File: src/rtl/weight_sched_pkg.sv
// rtl/weight_sched_pkg.sv - shared constants and FSM encoding for the weight load scheduler
package weight_sched_pkg;

  localparam int BANK_BEATS = 2048;
  localparam int BURST_MAX  = 256;
  localparam int LEN_W      = 13;
  localparam int REM_W      = 16;

  typedef enum logic [2:0] {
    ST_IDLE  = 3'd0,
    ST_CALC  = 3'd1,
    ST_WAIT  = 3'd2,
    ST_ISSUE = 3'd3,
    ST_BUSY  = 3'd4,
    ST_DONE  = 3'd5
  } state_t;

endpackage

File: src/rtl/wsched_bank_tracker.sv
// rtl/wsched_bank_tracker.sv - ping/pong bank fill level, write pointer and full flags
module wsched_bank_tracker #(
  parameter int BANK_BEATS = 2048,
  parameter int FILL_W     = 12,
  parameter int LEN_W      = 13
) (
  input  logic              clk,
  input  logic              rst_n,
  input  logic              burst_done,
  input  logic [LEN_W-1:0]  len,
  input  logic [1:0]        bank_release,
  output logic [FILL_W-1:0] fill,
  output logic              wr_bank,
  output logic [1:0]        bank_full
);

  logic [FILL_W:0] fill_sum;
  logic            bank_wrap;
  logic [1:0]      set_mask;

  always_comb begin
    fill_sum  = {1'b0, fill} + (FILL_W+1)'(len);
    bank_wrap = burst_done && (fill_sum == (FILL_W+1)'(BANK_BEATS));
    set_mask  = 2'b00;
    if (bank_wrap) set_mask[wr_bank] = 1'b1;
  end

  // Release only clears bits already set; a simultaneous set on the same bank wins.
  always_ff @(posedge clk or negedge rst_n) begin
    if (!rst_n) begin
      fill      <= '0;
      wr_bank   <= 1'b0;
      bank_full <= 2'b00;
    end else begin
      bank_full <= (bank_full & ~bank_release) | set_mask;
      if (bank_wrap) begin
        fill    <= '0;
        wr_bank <= ~wr_bank;
      end else if (burst_done) begin
        fill    <= fill_sum[FILL_W-1:0];
      end
    end
  end

endmodule

File: src/rtl/weight_load_ctrl.sv
// rtl/weight_load_ctrl.sv - splits weight load jobs into bank-aligned weight-port bursts
module weight_load_ctrl #(
  parameter int BANK_BEATS = weight_sched_pkg::BANK_BEATS,
  parameter int BURST_MAX  = weight_sched_pkg::BURST_MAX
) (
  input  logic        clk,
  input  logic        rst_n,
  input  logic        job_valid,
  input  logic [15:0] job_beats,
  output logic        job_ready,
  output logic        job_done,
  input  logic        src_rdy,
  output logic        wp_start,
  output logic [12:0] wp_tran_time,
  input  logic        wp_done,
  output logic [1:0]  bank_full,
  input  logic [1:0]  bank_release,
  output logic        wr_bank
);
  import weight_sched_pkg::*;

  localparam int FILL_W = $clog2(BANK_BEATS + 1);

  state_t             state, state_nxt;
  logic [REM_W-1:0]   remaining;
  logic [FILL_W-1:0]  fill;
  logic [LEN_W-1:0]   len_calc;
  logic [16:0]        room;
  logic [16:0]        lim;
  logic               burst_done;
  logic               last_burst;

  always_comb begin
    room = 17'(BANK_BEATS) - 17'(fill);
    lim  = 17'(BURST_MAX);
    if (17'(remaining) < lim) lim = 17'(remaining);
    if (room < lim) lim = room;
    len_calc   = lim[LEN_W-1:0];
    burst_done = (state == ST_BUSY) && wp_done;
    last_burst = (remaining == REM_W'(wp_tran_time));
  end

  always_ff @(posedge clk or negedge rst_n) begin
    if (!rst_n) state <= ST_IDLE;
    else        state <= state_nxt;
  end

  always_comb begin
    state_nxt = state;
    case (state)
      ST_IDLE:  if (job_valid) state_nxt = ST_CALC;
      ST_CALC:  state_nxt = ST_WAIT;
      ST_WAIT:  if (!bank_full[wr_bank] && src_rdy) state_nxt = ST_ISSUE;
      ST_ISSUE: state_nxt = ST_BUSY;
      ST_BUSY:  if (wp_done) state_nxt = last_burst ? ST_DONE : ST_CALC;
      ST_DONE:  state_nxt = ST_IDLE;
      default:  state_nxt = ST_IDLE;
    endcase
  end

  always_comb begin
    job_ready = (state == ST_IDLE);
    wp_start  = (state == ST_ISSUE);
    job_done  = (state == ST_DONE);
  end

  // Burst length is frozen in CALC so it stays stable through the weight-port handshake.
  always_ff @(posedge clk or negedge rst_n) begin
    if (!rst_n) begin
      remaining    <= '0;
      wp_tran_time <= '0;
    end else begin
      if (state == ST_IDLE && job_valid) remaining <= job_beats;
      if (state == ST_CALC) wp_tran_time <= len_calc;
      if (burst_done) remaining <= remaining - REM_W'(wp_tran_time);
    end
  end

  wsched_bank_tracker #(
    .BANK_BEATS (BANK_BEATS),
    .FILL_W     (FILL_W),
    .LEN_W      (LEN_W)
  ) u_bank (
    .clk          (clk),
    .rst_n        (rst_n),
    .burst_done   (burst_done),
    .len          (wp_tran_time),
    .bank_release (bank_release),
    .fill         (fill),
    .wr_bank      (wr_bank),
    .bank_full    (bank_full)
  );

endmodule

File: config.mk
export PLATFORM = ihp-sg13g2
export DESIGN_NAME = weight_load_ctrl
export DESIGN_NICKNAME = d
export VERILOG_FILES = /design/src/rtl/weight_sched_pkg.sv /design/src/rtl/wsched_bank_tracker.sv /design/src/rtl/weight_load_ctrl.sv
export SDC_FILE = /design/constraint.sdc
export NUM_CORES = 1
export LEC_CHECK = 0
export BUFFER_PORTS_ARGS = -buffer_cell sg13g2_buf_2
export CAP_MARGIN = 0
export CELL_PAD_IN_SITES_DETAIL_PLACEMENT = 0
export CELL_PAD_IN_SITES_GLOBAL_PLACEMENT = 1
export CORE_MARGIN = 17
export CORE_UTILIZATION = 29
export CTS_BUF_LIST = sg13g2_buf_8 sg13g2_buf_16
export DETAILED_ROUTE_END_ITERATION = 12
export GPL_ROUTABILITY_DRIVEN = 0
export GPL_TIMING_DRIVEN = 1
export PLACE_DENSITY_LB_ADDON = 0.12
export REMOVE_ABC_BUFFERS = 1
export SETUP_SLACK_MARGIN = 0.02
export SLEW_MARGIN = 0
export SYNTH_ARGS = -nofsm -noshare
export SYNTH_HDL_FRONTEND = slang
export SYNTH_SLANG_ARGS = --single-unit
File: constraint.sdc
create_clock -name clk -period 1.5 [get_ports clk]
set_input_delay 0.225 -clock clk [delete_from_list [all_inputs] [get_ports clk]]
set_output_delay 0.225 -clock clk [all_outputs]
set_load 0.02 [all_outputs]
== Yosys cells after proc, flatten, opt, wreduce, memory -nomap -nowiden ==
Index checks and enable logic that the tools add are counted.
Widths: inputs -> output; s select.
Word-level totals
  word-level logic and storage cells: 53
  bits in registers: 47
  output and inout port bits: 19
Cells by class
  reduce and logical (&&, ||, !) cells: 10
  $add $sub $neg: 3
  bitwise logic cells: 4
  muxes and demuxes: 16
  $lt $le $gt $ge: 4
  equality and inequality tests: 10
Operators by type and width (number)
  $mux 16: 3
  $mux 12: 2
  $lt 17x16->1: 1
  $eq 16x13->1: 1
  $lt 16x9->1 const B: 1
  $sub 16x13->16: 1
  $pmux 3 s5: 1
  $add 12x13->13: 1
  $eq 13x12->1 const B: 1
  $mux 13: 1
  $sub 12x12->13 const A: 1
  $mux 3: 4
  $eq 3x2->1 const B: 2
  $eq 3x3->1 const B: 2
  $ne 2x2->1 const B: 3
  $logic_and 1x1->1: 5
  $reduce_bool 2->1: 2
  $eq 3x1->1 const B: 1
  $logic_not 3->1: 1
  $mux 1: 3
  $reduce_and 3->1: 1
  $and 2x2->2: 1
  $lt 1x2->1 const B: 1
  $mux 2: 1
  other kinds (6): 6

== Depth between registers and ports, before layout ==
Gate-level depths: netlist of the first run.
  depth after elaboration: 6
  mapped depth: 12
  gate-level depth less buffers: 9

== Cells and area by module ==
A second synthesis of the first run with hierarchy kept.
Second synthesis, totals
  cells, all modules: 580
  area total of the unflattened synthesis: 7444.0 um2
Modules (own cells, without submodules)
  weight_load_ctrl: sequential area each 1371.7 um2, cells each 398, area an instance 4987.5 um2, instances 1
  wsched_bank_tracker: sequential area each 734.8 um2, cells each 182, area an instance 2456.5 um2, instances 1

== Worst setup path before layout of the first run ==
OpenSTA, ideal clock, no wires.
  path type: reg2reg
  start point: register wp_tran_time[0]
  end point: register u_bank.wr_bank
  required time: 1.374 ns
  arrival time: 1.572 ns
  setup slack: -0.198 ns
  stages on the path, launching flop included: 11
  cell sequence: dfrbpq_1 > buf_1 > nand3_1 > a22oi_1 > a22oi_1 > or3_1 > a22oi_1 > a21oi_2 > xnor2_1 > nand3_1 > xnor2_1
On the way
  longest elaborated chain between the ends: 3
RTL lines
  start: declaration: line weight_load_ctrl.sv:14  | output logic [12:0] wp_tran_time,
  start signal: assignment: line weight_load_ctrl.sv:74  | if (state == ST_CALC) wp_tran_time <= len_calc;
  $add 12x13->13: line wsched_bank_tracker.sv:22  | fill_sum = {1'b0, fill} + (FILL_W+1)'(len);
  $eq 13x12->1: line wsched_bank_tracker.sv:23  | bank_wrap = burst_done && (fill_sum == (FILL_W+1)'(BANK_BEATS));
  $logic_and 1x1->1: line wsched_bank_tracker.sv:23
  end signal: assignment: line wsched_bank_tracker.sv:38  | wr_bank <= ~wr_bank;
  end: declaration: line wsched_bank_tracker.sv:13  | output logic wr_bank,
Every way passes these cells.
A chain may end at the register's enable or synchronous reset.

== Worst setup path after layout of the first run ==
  start point: register u_bank.fill[2]
  end point: register wp_tran_time[0]
On the way
  longest elaborated chain between the ends: 3
RTL lines
  start: declaration: line wsched_bank_tracker.sv:12  | output logic [FILL_W-1:0] fill,
  start signal: assignment: line wsched_bank_tracker.sv:40  | fill <= fill_sum[FILL_W-1:0];
  $sub 12x12->13: line weight_load_ctrl.sv:34  | room = 17'(BANK_BEATS) - 17'(fill);
  $lt 17x16->1: line weight_load_ctrl.sv:37  | if (room < lim) lim = room;
  $mux 13: line weight_load_ctrl.sv:37
Every way passes these cells.

==> results of run 1 <==
[kinds of logic after synthesis]
kind of cell | share of synthesized area (%)
simple gates | 29.8
compound gates | 19.9
buf+inv | 8.89
flops | 31.9
xor+xnor | 8.80
mux | 0.550
other cells | 0.110
[state kept, by name, summed over array words and instances (netlist names)]
register and cells:
remaining 16, state 3, u_bank.bank_full 2, u_bank.fill 12, u_bank.wr_bank 1, wp_tran_time 9
[cell type report]
type,instances,area share [%]
Clock inverter,5,0.317
Clock buffer,9,2.47
Sequential cell,43,24.7
Multi-Input combinational cell,386,47.1
Inverter,34,2.16
Timing Repair Buffer,230,23.0
Tie cell,4,0.338
[path summary, 6_finish.rpt]
path                                    to  slack (ns)             from
min                           remaining[2]        0.22     job_beats[2]
max reg2reg                wp_tran_time[0]       -0.27   u_bank.fill[2]
max                        wp_tran_time[0]       -0.27   u_bank.fill[2]
min reg2reg                u_bank.fill[10]        0.29  u_bank.fill[10]
max in group asynchronous     remaining[0]        0.78            rst_n
min in group asynchronous  wp_tran_time[6]        0.32            rst_n
[cells in the final DEF (no fill, tap or decap), types with 6 or more instances in the layout]
master / synthesis / layout
sg13g2_nand2b_1: 12 / 12
sg13g2_xor2_1: 7 / 7
sg13g2_o21ai_1: 50 / 50
sg13g2_and2_1: 17 / 15
sg13g2_nor2b_1: 11 / 9
sg13g2_nand3_1: 24 / 24
sg13g2_nor3_1: 20 / 15
sg13g2_or2_1: 7 / 7
sg13g2_a21o_1: 9 / 9
sg13g2_buf_2: 4 / 69
sg13g2_nand4_1: 11 / 11
sg13g2_or3_1: 7 / 7
sg13g2_dfrbpq_1: 43 / 37
sg13g2_buf_8: 1 / 18
sg13g2_inv_1: 34 / 39
sg13g2_nand2_1: 42 / 40
sg13g2_nor2_1: 44 / 38
sg13g2_dfrbpq_2: 0 / 6
sg13g2_a21oi_2: 3 / 10
sg13g2_a21oi_1: 35 / 28
sg13g2_buf_1: 41 / 148
sg13g2_a22oi_1: 14 / 14
sg13g2_nor2_2: 0 / 6
sg13g2_xnor2_1: 33 / 33
sg13g2_nor4_2: 3 / 6
sg13g2_a221oi_1: 16 / 16
[tightest hold or removal path, stage by stage]
cell and delay, ns:
sg13g2_buf_2 0.06, sg13g2_inv_1 0.03, sg13g2_a22oi_1 0.05
[what timing repair did]
action / CTS / global route
resized for setup: 19 / 41
setup buffers: 10 / 30
endpoints found under the setup margin: 29 / 32
pin swaps: 23 / 59
[report_power, final]
group,internal [µW],total [µW],switching (µW)
sequential,2110,2380,271
combinational,1570,3550,1990
clock,451,791,339
total,4130,6720,2600
[per-layer routing]
layer   global-route usage [%]  vias up
Metal2                    17.0     1882
Metal1                       -     2186
Metal4                       0        0
Metal5                       0        -
Metal3                    11.2       69
[per-stage QoR]
step	power (µW)	setup slack (ns)	instance area, µm²
2_1_floorplan	4280	-0.253	6220
3_3_place_gp	5700	-0.316	7870
3_5_place_dp	5710	-0.369	7870
4_1_cts	6620	-0.241	8300
5_1_grt	7220	-0.368	8580
6_report	6720	-0.273	8580
==> impl_metrics.csv, run 1 <==
group,metric,value,unit
outcome,outcome,"finished with violations",
outcome,violated_checks,"setup timing",
timing,fin_tns_setup,-3.90,ns
flow_run,max-cap-violations,0,
worst_hold_path,hold_path.class,"in2reg",
routing,routed-via-count,4137,
pwr,power.leakage,0.871,µW
finish,finalCoreUtilization,38.8,%
global_route,antenna_found_initial,0,
finish,multi_input_area,4040,µm²
timing,unrepaired_setup_endpoints_after_global_routing,"yes",
setup_path,cp_data_required_time,1.54,ns
setup_path,cp_top_family,"compound AO/OA/AOI/OAI gates",
routing,routed-wl-metal4,378,µm
routing,route.final.wire_length,17.5,mm
setup_path,critical_path.max_fanout,7,
global_route,grt_pass1_vias,4229,
timing,timing_worst_slew_pin_value,0.372,ns
timing,final.min_clock_period,1.77,ns
pwr,p_per_area,783,nW/µm²
synthesis,synth_cells,513,
floorplanning,fp.coreArea,22100,µm²
synthesis,yosysUniqueCellTypes,32,
routing,route.layer.metal2.wl,9.45,mm
synthesis,synth-warning-count,1,
worst_hold_path,holdPathStages,3,
setup_path,critPathKind,"reg2reg",
setup_path,worst-r2r-cell-count,9,
routing,routed_via_density,5.82,
placement,port_buffers,37,
global_route,grt_usage,6.89,%
synthesis,synth_ff_type,"sg13g2_dfrbpq_1",
synthesis,synth_area_leader_cell,"sg13g2_dfrbpq_1",
setup_path,slowest_stage,"sg13g2_or4_1",
cts,numClockSinks,43,
placement,place.detailed.instances,671,
cts,clock_tree.htree_level_count,3,
timing,final.period_utilization,118,%
synthesis,synth_seq_area_share,31.9,%
timing,timing_max_transition_violations_final,0,
finish,fillCellCount,1526,
setup_path,max_stage_delay,0.32,ns
finish,nets,731,
cts,insertion_delay,0.18,ns
timing,fin_skew,0.00607,ns
timing,fmaxAchievable,564,MHz
floorplanning,ioPinCount,42,
synthesis,synth_top_cells_by_count,"50 x sg13g2_o21ai_1, 44 x sg13g2_nor2_1, 43 x sg13g2_dfrbpq_1",
setup_path,critPathLaunchType,"flop",
floorplanning,die-height,185,µm
setup_path,critical_path.cell_chain,"or4_1, o21ai_1, nand3_1, and3_1, a221oi_1, nor3_2, a21oi_2, a22oi_1, o21ai_1",
cts,cts_buffers,9,
routing,metal3WireLength,7.66,mm
routing,drtIter0Drc,238,
global_route,gr-total-overflow,0,
routing,firstDrtPassIters,4,
synthesis,synthMostInstantiatedCell,"sg13g2_o21ai_1",
synthesis,avgSynthCellArea,12.9,µm²
timing,post-route-worst-setup-slack,-0.273,ns
timing,setup_viol_count_final,27,
pwr,ir_worst_vdd,6.27,mV
floorplanning,floorplan.initialDensity,29.8,%
synthesis,syn_area,6600,µm²
global_route,grt_pass1_wl,27.0,mm
floorplanning,std_cell_rows,39,
floorplanning,die_outline_area,34200,µm²
setup_path,critical_path_cell_count,9,
finish,syn2layout_area_growth,30.2,%
floorplanning,die_x,185,µm
routing,detail_route.drc_violations,0,
cts,clock_tree.buffer_depth,2,
timing,timing.slew.headroom,85.2,%
finish,antennaDiodeCount,0,
global_route,grt_start_max_net_pins,9,
finish,finish.cell_count_without_fillers,711,
placement,post-dp-hpwl,13.9,mm
cts,cts_hold_buf,0,
cts,cts.root.buffer_cell,"sg13g2_buf_8",
setup_path,cp_num_buf_inv,0,
synthesis,synth_top_cell_area_share,31.9,%
synthesis,ys_top_cells_by_area,"sg13g2_dfrbpq_1 32%, sg13g2_xnor2_1 7.3%, sg13g2_o21ai_1 6.9%, sg13g2_nor2_1 4.8%, sg13g2_a21oi_1 4.8%",
timing,hold_slack,0.222,ns
timing,timing.final.hold_violations,0,
floorplanning,tap-cell-count,0,
routing,drt.antenna.violating_nets,0,
finish,final-seq-area,2120,µm²
routing,wl_per_cell,24.6,µm
cts,tritoncts,"done",
setup_path,worst_path_arrival,1.82,ns
synthesis,synth.ff_latch_count,43,
setup_path,path_common_cell,"sg13g2_o21ai_1",
routing,top_sig_layer,"Metal4",
cts,clk_pin_slew,0.03,ns
finish,final_layout_size_suffix_gt1_share,18.3,%
setup_path,critPathCaptureType,"flop",
timing,pins_over_their_fanout_limit,0,
(Power assumes the default switching activity.)
==> run 2: changes to the inputs <==
--- a/config.mk
+++ b/config.mk
@@ -15,10 +15,12 @@
 export DETAILED_ROUTE_END_ITERATION = 12
 export GPL_ROUTABILITY_DRIVEN = 0
 export GPL_TIMING_DRIVEN = 1
+export MAX_ROUTING_LAYER = Metal4
 export PLACE_DENSITY_LB_ADDON = 0.12
 export REMOVE_ABC_BUFFERS = 1
 export SETUP_SLACK_MARGIN = 0.02
-export SLEW_MARGIN = 0
+export SLEW_MARGIN = 20
 export SYNTH_ARGS = -nofsm -noshare
 export SYNTH_HDL_FRONTEND = slang
 export SYNTH_SLANG_ARGS = --single-unit
+export TNS_END_PERCENT = 5
==> impl_metrics.csv, run 2 (synthesis gave the netlist of run 1 again) <==
group,metric,value,unit
worst_hold_path,hold_path.class,"in2reg",
timing,post-route-worst-setup-slack,-0.280,ns
setup_path,endpoint,"wp_tran_time[2]",
timing,timing.slew.headroom,87.0,%
global_route,grt_pass1_wl,26.8,mm
placement,placed_area,7870,µm²
finish,largest_register,"remaining",
setup_path,critical_path.cell_chain,"or4_1, o21ai_1, nand3_1, buf_1, a221oi_1, or3_1, a21oi_2, a221oi_1, a21oi_1",
pwr,power,6580,µW
routing,firstDrtPassIters,4,
outcome,violated_checks,"setup timing",
cts,numClockSinks,43,
floorplanning,die_outline_area,34200,µm²
floorplanning,std_cell_rows,39,
routing,routed-via-count,4085,
pwr,p_per_area,797,nW/µm²
setup_path,cp_num_buf_inv,1,
finish,layout.cells.most_common,"sg13g2_buf_1",
setup_path,cp_top_family,"compound AO/OA/AOI/OAI gates",
cts,tritoncts,"done",
cts,clock_tree.htree_level_count,3,
global_route,grt_usage,9.48,%
floorplanning,fp.coreArea,22100,µm²
finish,most-common-layout-cells,"140 x sg13g2_buf_1, 55 x sg13g2_buf_2, 50 x sg13g2_o21ai_1",
routing,wl_per_cell,24.8,µm
finish,nets,707,
timing,setup_viol_count_final,27,
setup_path,worst_path_arrival,1.83,ns
cts,clk_pin_slew,0.03,ns
setup_path,crit-reg2reg-launch,"u_bank.fill[2]",
floorplanning,die_x,185,µm
timing,fin_tns_setup,-3.83,ns
floorplanning,ioPinCount,42,
flow_run,max-cap-violations,0,
setup_path,critical_path.max_fanout,6,
setup_path,critical_path_cell_count,9,
finish,largest_reg_flops,16,
timing,timing_max_transition_violations_final,0,
routing,route.final.wire_length,17.0,mm
setup_path,slowest_stage,"sg13g2_or4_1",
timing,fin_skew,0.00603,ns
timing,final.period_utilization,119,%
setup_path,critPathKind,"reg2reg",
timing,timing.final.hold_violations,0,
placement,port_buffers,37,
floorplanning,floorplan.initialDensity,29.8,%
setup_path,critPathLaunchType,"flop",
routing,drtIter0Drc,209,
setup_path,cp_data_required_time,1.55,ns
timing,pins_over_their_fanout_limit,0,
finish,largest_registers,"remaining: 16 flops, u_bank.fill: 12 flops, wp_tran_time: 9 flops",
setup_path,rrSetupSlack,-0.28,ns
cts,cts_hold_buf,0,
routing,drt.antenna.violating_nets,0,
timing,fmaxAchievable,562,MHz
setup_path,max_stage_delay,0.32,ns
floorplanning,tap-cell-count,0,
timing,unrepaired_setup_endpoints_after_global_routing,"yes",
global_route,grt_start_max_net_pins,9,
setup_path,critPathCaptureType,"flop",
timing,timing_worst_slew_pin_value,0.326,ns
global_route,grt_pass1_vias,4245,
cts,cts_buffers,9,
pwr,power.leakage,0.887,µW
setup_path,timing.critical_path.from,"u_bank.fill[2]",
global_route,gr-total-overflow,0,
routing,detail_route.drc_violations,0,
cts,clock_tree.buffer_depth,2,
floorplanning,die-height,185,µm
setup_path,timing.rr.end,"wp_tran_time[2]",
routing,routed_via_density,5.95,
cts,cts.root.buffer_cell,"sg13g2_buf_8",
setup_path,worst-r2r-cell-count,9,
cts,insertion_delay,0.18,ns
pwr,ir_worst_vdd,6.26,mV
setup_path,path_common_cell,"sg13g2_a221oi_1",
timing,final.min_clock_period,1.78,ns
global_route,antenna_found_initial,0,
finish,final_layout_size_suffix_gt1_share,14.0,%
outcome,outcome,"finished with violations",
finish,final_cell_area,8250,µm²
placement,post-dp-hpwl,13.9,mm
finish,antennaDiodeCount,0,
finish,syn2layout_area_growth,25.1,%
timing,hold_slack,0.222,ns
worst_hold_path,holdPathStages,3,
==> run 2: metal layers <==
metal	vias up	routed length, µm	track usage, %
Metal5	-	0	-
Metal4	0	519	0
Metal3	77	7590	11.2
Metal2	1866	8890	16.8
Metal1	2142	-	-
==> run 2: how the worst min path moves through the flow <==
stage                                from               to  slack, ns
after floorplan           u_bank.fill[10]  u_bank.fill[10]       0.27
after global placement    u_bank.fill[10]  u_bank.fill[10]       0.29
after detailed placement  u_bank.fill[10]  u_bank.fill[10]       0.29
after CTS                    job_beats[1]     remaining[1]       0.21
after global routing         job_beats[1]     remaining[1]       0.22
final                        job_beats[2]     remaining[2]       0.22
==> run 2: cell type report <==
class	instances	area [µm²]
inverter	34	185
multi-input combinational	386	3970
clock inverter	5	27.2
sequential	43	2110
fill	1542	13900
clock buffer	9	212
tie	4	29.0
timing repair buffer	206	1720
==> run 2: worst reg2reg max path: stages (launching register included) <==
cell and delay, ns:
sg13g2_dfrbpq_2 0.21, sg13g2_or4_1 0.32, sg13g2_o21ai_1 0.15, sg13g2_nand3_1 0.17, sg13g2_buf_1 0.11, sg13g2_a221oi_1 0.22, sg13g2_or3_1 0.15, sg13g2_a21oi_2 0.11
sg13g2_a221oi_1 0.17, sg13g2_a21oi_1 0.05
==> run 2: report_power, final <==
group	internal (µW)	switching (µW)	total, µW
registers	2110	271	2380
logic	1490	1920	3410
clock network	451	339	791
==> run 2: per-stage QoR <==
stage                     instances  setup slack [ns]  utilization [%]
after floorplan                 467            -0.253                -
after global placement          671            -0.316             35.5
after detailed placement        671            -0.369             35.5
after CTS                       686            -0.249             37.0
after global routing            687            -0.377             37.3
final                           687            -0.280             37.3
==> run 2: what timing repair did <==
item,CTS,global route
pin swaps,20,7
setup buffers,1,1
resized for setup,13,9
setup endpoints to repair,29,31
==> run 3: changes to the inputs <==
==> constraint.sdc (replaced) <==
create_clock -name clk -period 1.5 [get_ports clk]
set_input_delay 0.075 -clock clk [delete_from_list [all_inputs] [get_ports clk]]
set_output_delay 0.075 -clock clk [all_outputs]
set_load 0.02 [all_outputs]
==> impl_metrics.csv, run 3 (synthesis gave the netlist of run 1 again) <==
group,metric,value,unit
outcome,outcome,"finished with violations",
outcome,violated_checks,"setup timing",
setup_path,cp_data_required_time,1.56,ns
flow_run,max-cap-violations,0,
timing,unrepaired_setup_endpoints_after_global_routing,"yes",
cts,clock_tree.htree_level_count,3,
global_route,gr-total-overflow,0,
setup_path,endpoint,"wp_tran_time[2]",
timing,timing.final.hold_violations,0,
cts,cts.root.buffer_cell,"sg13g2_buf_8",
setup_path,max_stage_delay,0.19,ns
pwr,power.leakage,0.893,µW
floorplanning,tap-cell-count,0,
routing,routed_via_density,5.88,
finish,largest_registers,"remaining: 16 flops, u_bank.fill: 12 flops, wp_tran_time: 9 flops",
setup_path,slowest_stage,"sg13g2_a221oi_1",
finish,largest_reg_flops,16,
timing,timing.slew.headroom,86.4,%
pwr,p_per_area,793,nW/µm²
setup_path,rrSetupSlack,-0.32,ns
cts,clock_tree.buffer_depth,2,
cts,tritoncts,"done",
cts,clk_pin_slew,0.03,ns
worst_hold_path,hold_path.class,"in2reg",
global_route,grt_pass1_wl,26.9,mm
routing,route.final.wire_length,16.7,mm
cts,cts_buffers,9,
setup_path,path_common_cell,"sg13g2_a221oi_1",
finish,nets,702,
global_route,grt_pass1_vias,4198,
setup_path,critPathKind,"reg2reg",
finish,final_layout_size_suffix_gt1_share,15.2,%
finish,final_cell_area,8240,µm²
setup_path,critical_path.cell_chain,"nor4_2, nand4_1, buf_4, a221oi_1, buf_2, and3_1, a221oi_1, buf_1, nor3_2, a21oi_2, a221oi_1, a21oi_1",
setup_path,critical_path.max_fanout,7,
floorplanning,fp.coreArea,22100,µm²
pwr,ir_worst_vdd,5.80,mV
setup_path,worst_path_arrival,1.88,ns
timing,fin_tns_setup,-3.07,ns
worst_hold_path,worst_hold_startpoint,"job_beats[11]",
routing,detail_route.drc_violations,0,
global_route,grt_usage,9.43,%
floorplanning,die-height,185,µm
cts,numClockSinks,43,
timing,final.period_utilization,122,%
timing,fmaxAchievable,548,MHz
routing,wl_per_cell,24.5,µm
setup_path,timing.critical_path.from,"remaining[14]",
timing,pins_over_their_fanout_limit,0,
timing,timing_max_transition_violations_final,0,
setup_path,critPathLaunchType,"flop",
routing,firstDrtPassIters,4,
routing,routed-via-count,4009,
floorplanning,die_outline_area,34200,µm²
setup_path,crit-reg2reg-launch,"remaining[14]",
global_route,antenna_found_initial,0,
worst_hold_path,holdPathStages,3,
setup_path,critPathCaptureType,"flop",
floorplanning,floorplan.initialDensity,29.8,%
routing,drt.antenna.violating_nets,0,
routing,drtIter0Drc,146,
pwr,power,6540,µW
global_route,grt_start_max_net_pins,9,
placement,port_buffers,37,
placement,placed_area,7770,µm²
timing,timing_worst_slew_pin_value,0.342,ns
floorplanning,ioPinCount,42,
cts,insertion_delay,0.18,ns
finish,antennaDiodeCount,0,
timing,final.min_clock_period,1.82,ns
finish,syn2layout_area_growth,25.0,%
placement,post-dp-hpwl,13.6,mm
timing,setup_viol_count_final,22,
timing,post-route-worst-setup-slack,-0.325,ns
floorplanning,std_cell_rows,39,
setup_path,worst-r2r-cell-count,12,
finish,largest_register,"remaining",
finish,most-common-layout-cells,"129 x sg13g2_buf_1, 61 x sg13g2_buf_2, 50 x sg13g2_o21ai_1",
cts,cts_hold_buf,0,
timing,fin_skew,0.00314,ns
finish,layout.cells.most_common,"sg13g2_buf_1",
setup_path,timing.rr.end,"wp_tran_time[2]",
floorplanning,die_x,185,µm
==> run 3: layout make-up <==
| type | instances | area (µm²) |
|---|---|---|
| tie cells | 4 | 29.0 |
| clock inverters | 5 | 27.2 |
| inverters | 34 | 185 |
| flip-flops and latches | 43 | 2110 |
| repair buffers | 201 | 1700 |
| clock buffers | 9 | 212 |
| fillers | 1519 | 13900 |
| multi-input cells | 386 | 3970 |
==> run 3: metrics by stage <==
| step | util (%) | std cells | hold slack [ns] | setup slack (ns) |
|---|---|---|---|---|
| 5_1_grt | 37.2 | 682 | 0.0597 | -0.514 |
| 2_1_floorplan | - | 467 | 0.172 | -0.253 |
| 3_5_place_dp | 35.1 | 661 | 0.260 | -0.416 |
| 3_3_place_gp | 35.1 | 661 | 0.253 | -0.430 |
| 4_1_cts | 36.9 | 679 | 0.0640 | -0.274 |
| 6_report | 37.2 | 682 | 0.0753 | -0.325 |
==> run 3: worst min-delay path by stage <==
stage,slack (ns),end
after detailed placement,0.26,remaining[1]
after global placement,0.25,remaining[1]
after floorplan,0.17,remaining[0]
after CTS,0.06,remaining[1]
after global routing,0.06,remaining[1]
final,0.08,remaining[11]
==> run 3: per-layer routing <==
| layer | vias to the layer above | global-route usage [%] | wire (µm) |
|---|---|---|---|
| Metal3 | 59 | 10.8 | 7270 |
| Metal5 | - | - | 0 |
| Metal4 | 0 | 0 | 312 |
| Metal1 | 2138 | - | - |
| Metal2 | 1812 | 17.1 | 9100 |
==> run 3: where the power goes <==
part	internal [µW]	switching, µW
Clock	451	340
Combinational	1470	1900
Sequential	2110	266
==> run 3: repair_timing <==
item                       4_1_cts  5_1_grt
resized for setup               23        7
pin swaps                       24       17
setup buffers                    4        3
setup endpoints to repair       28       31
==> run 3: worst max-delay path: cells and delay by family, from the launching register on <==
family	cells	cell delay, ns
simple gates	4	0.55
flops	1	0.18
buf+inv	3	0.35
compound gates	5	0.63
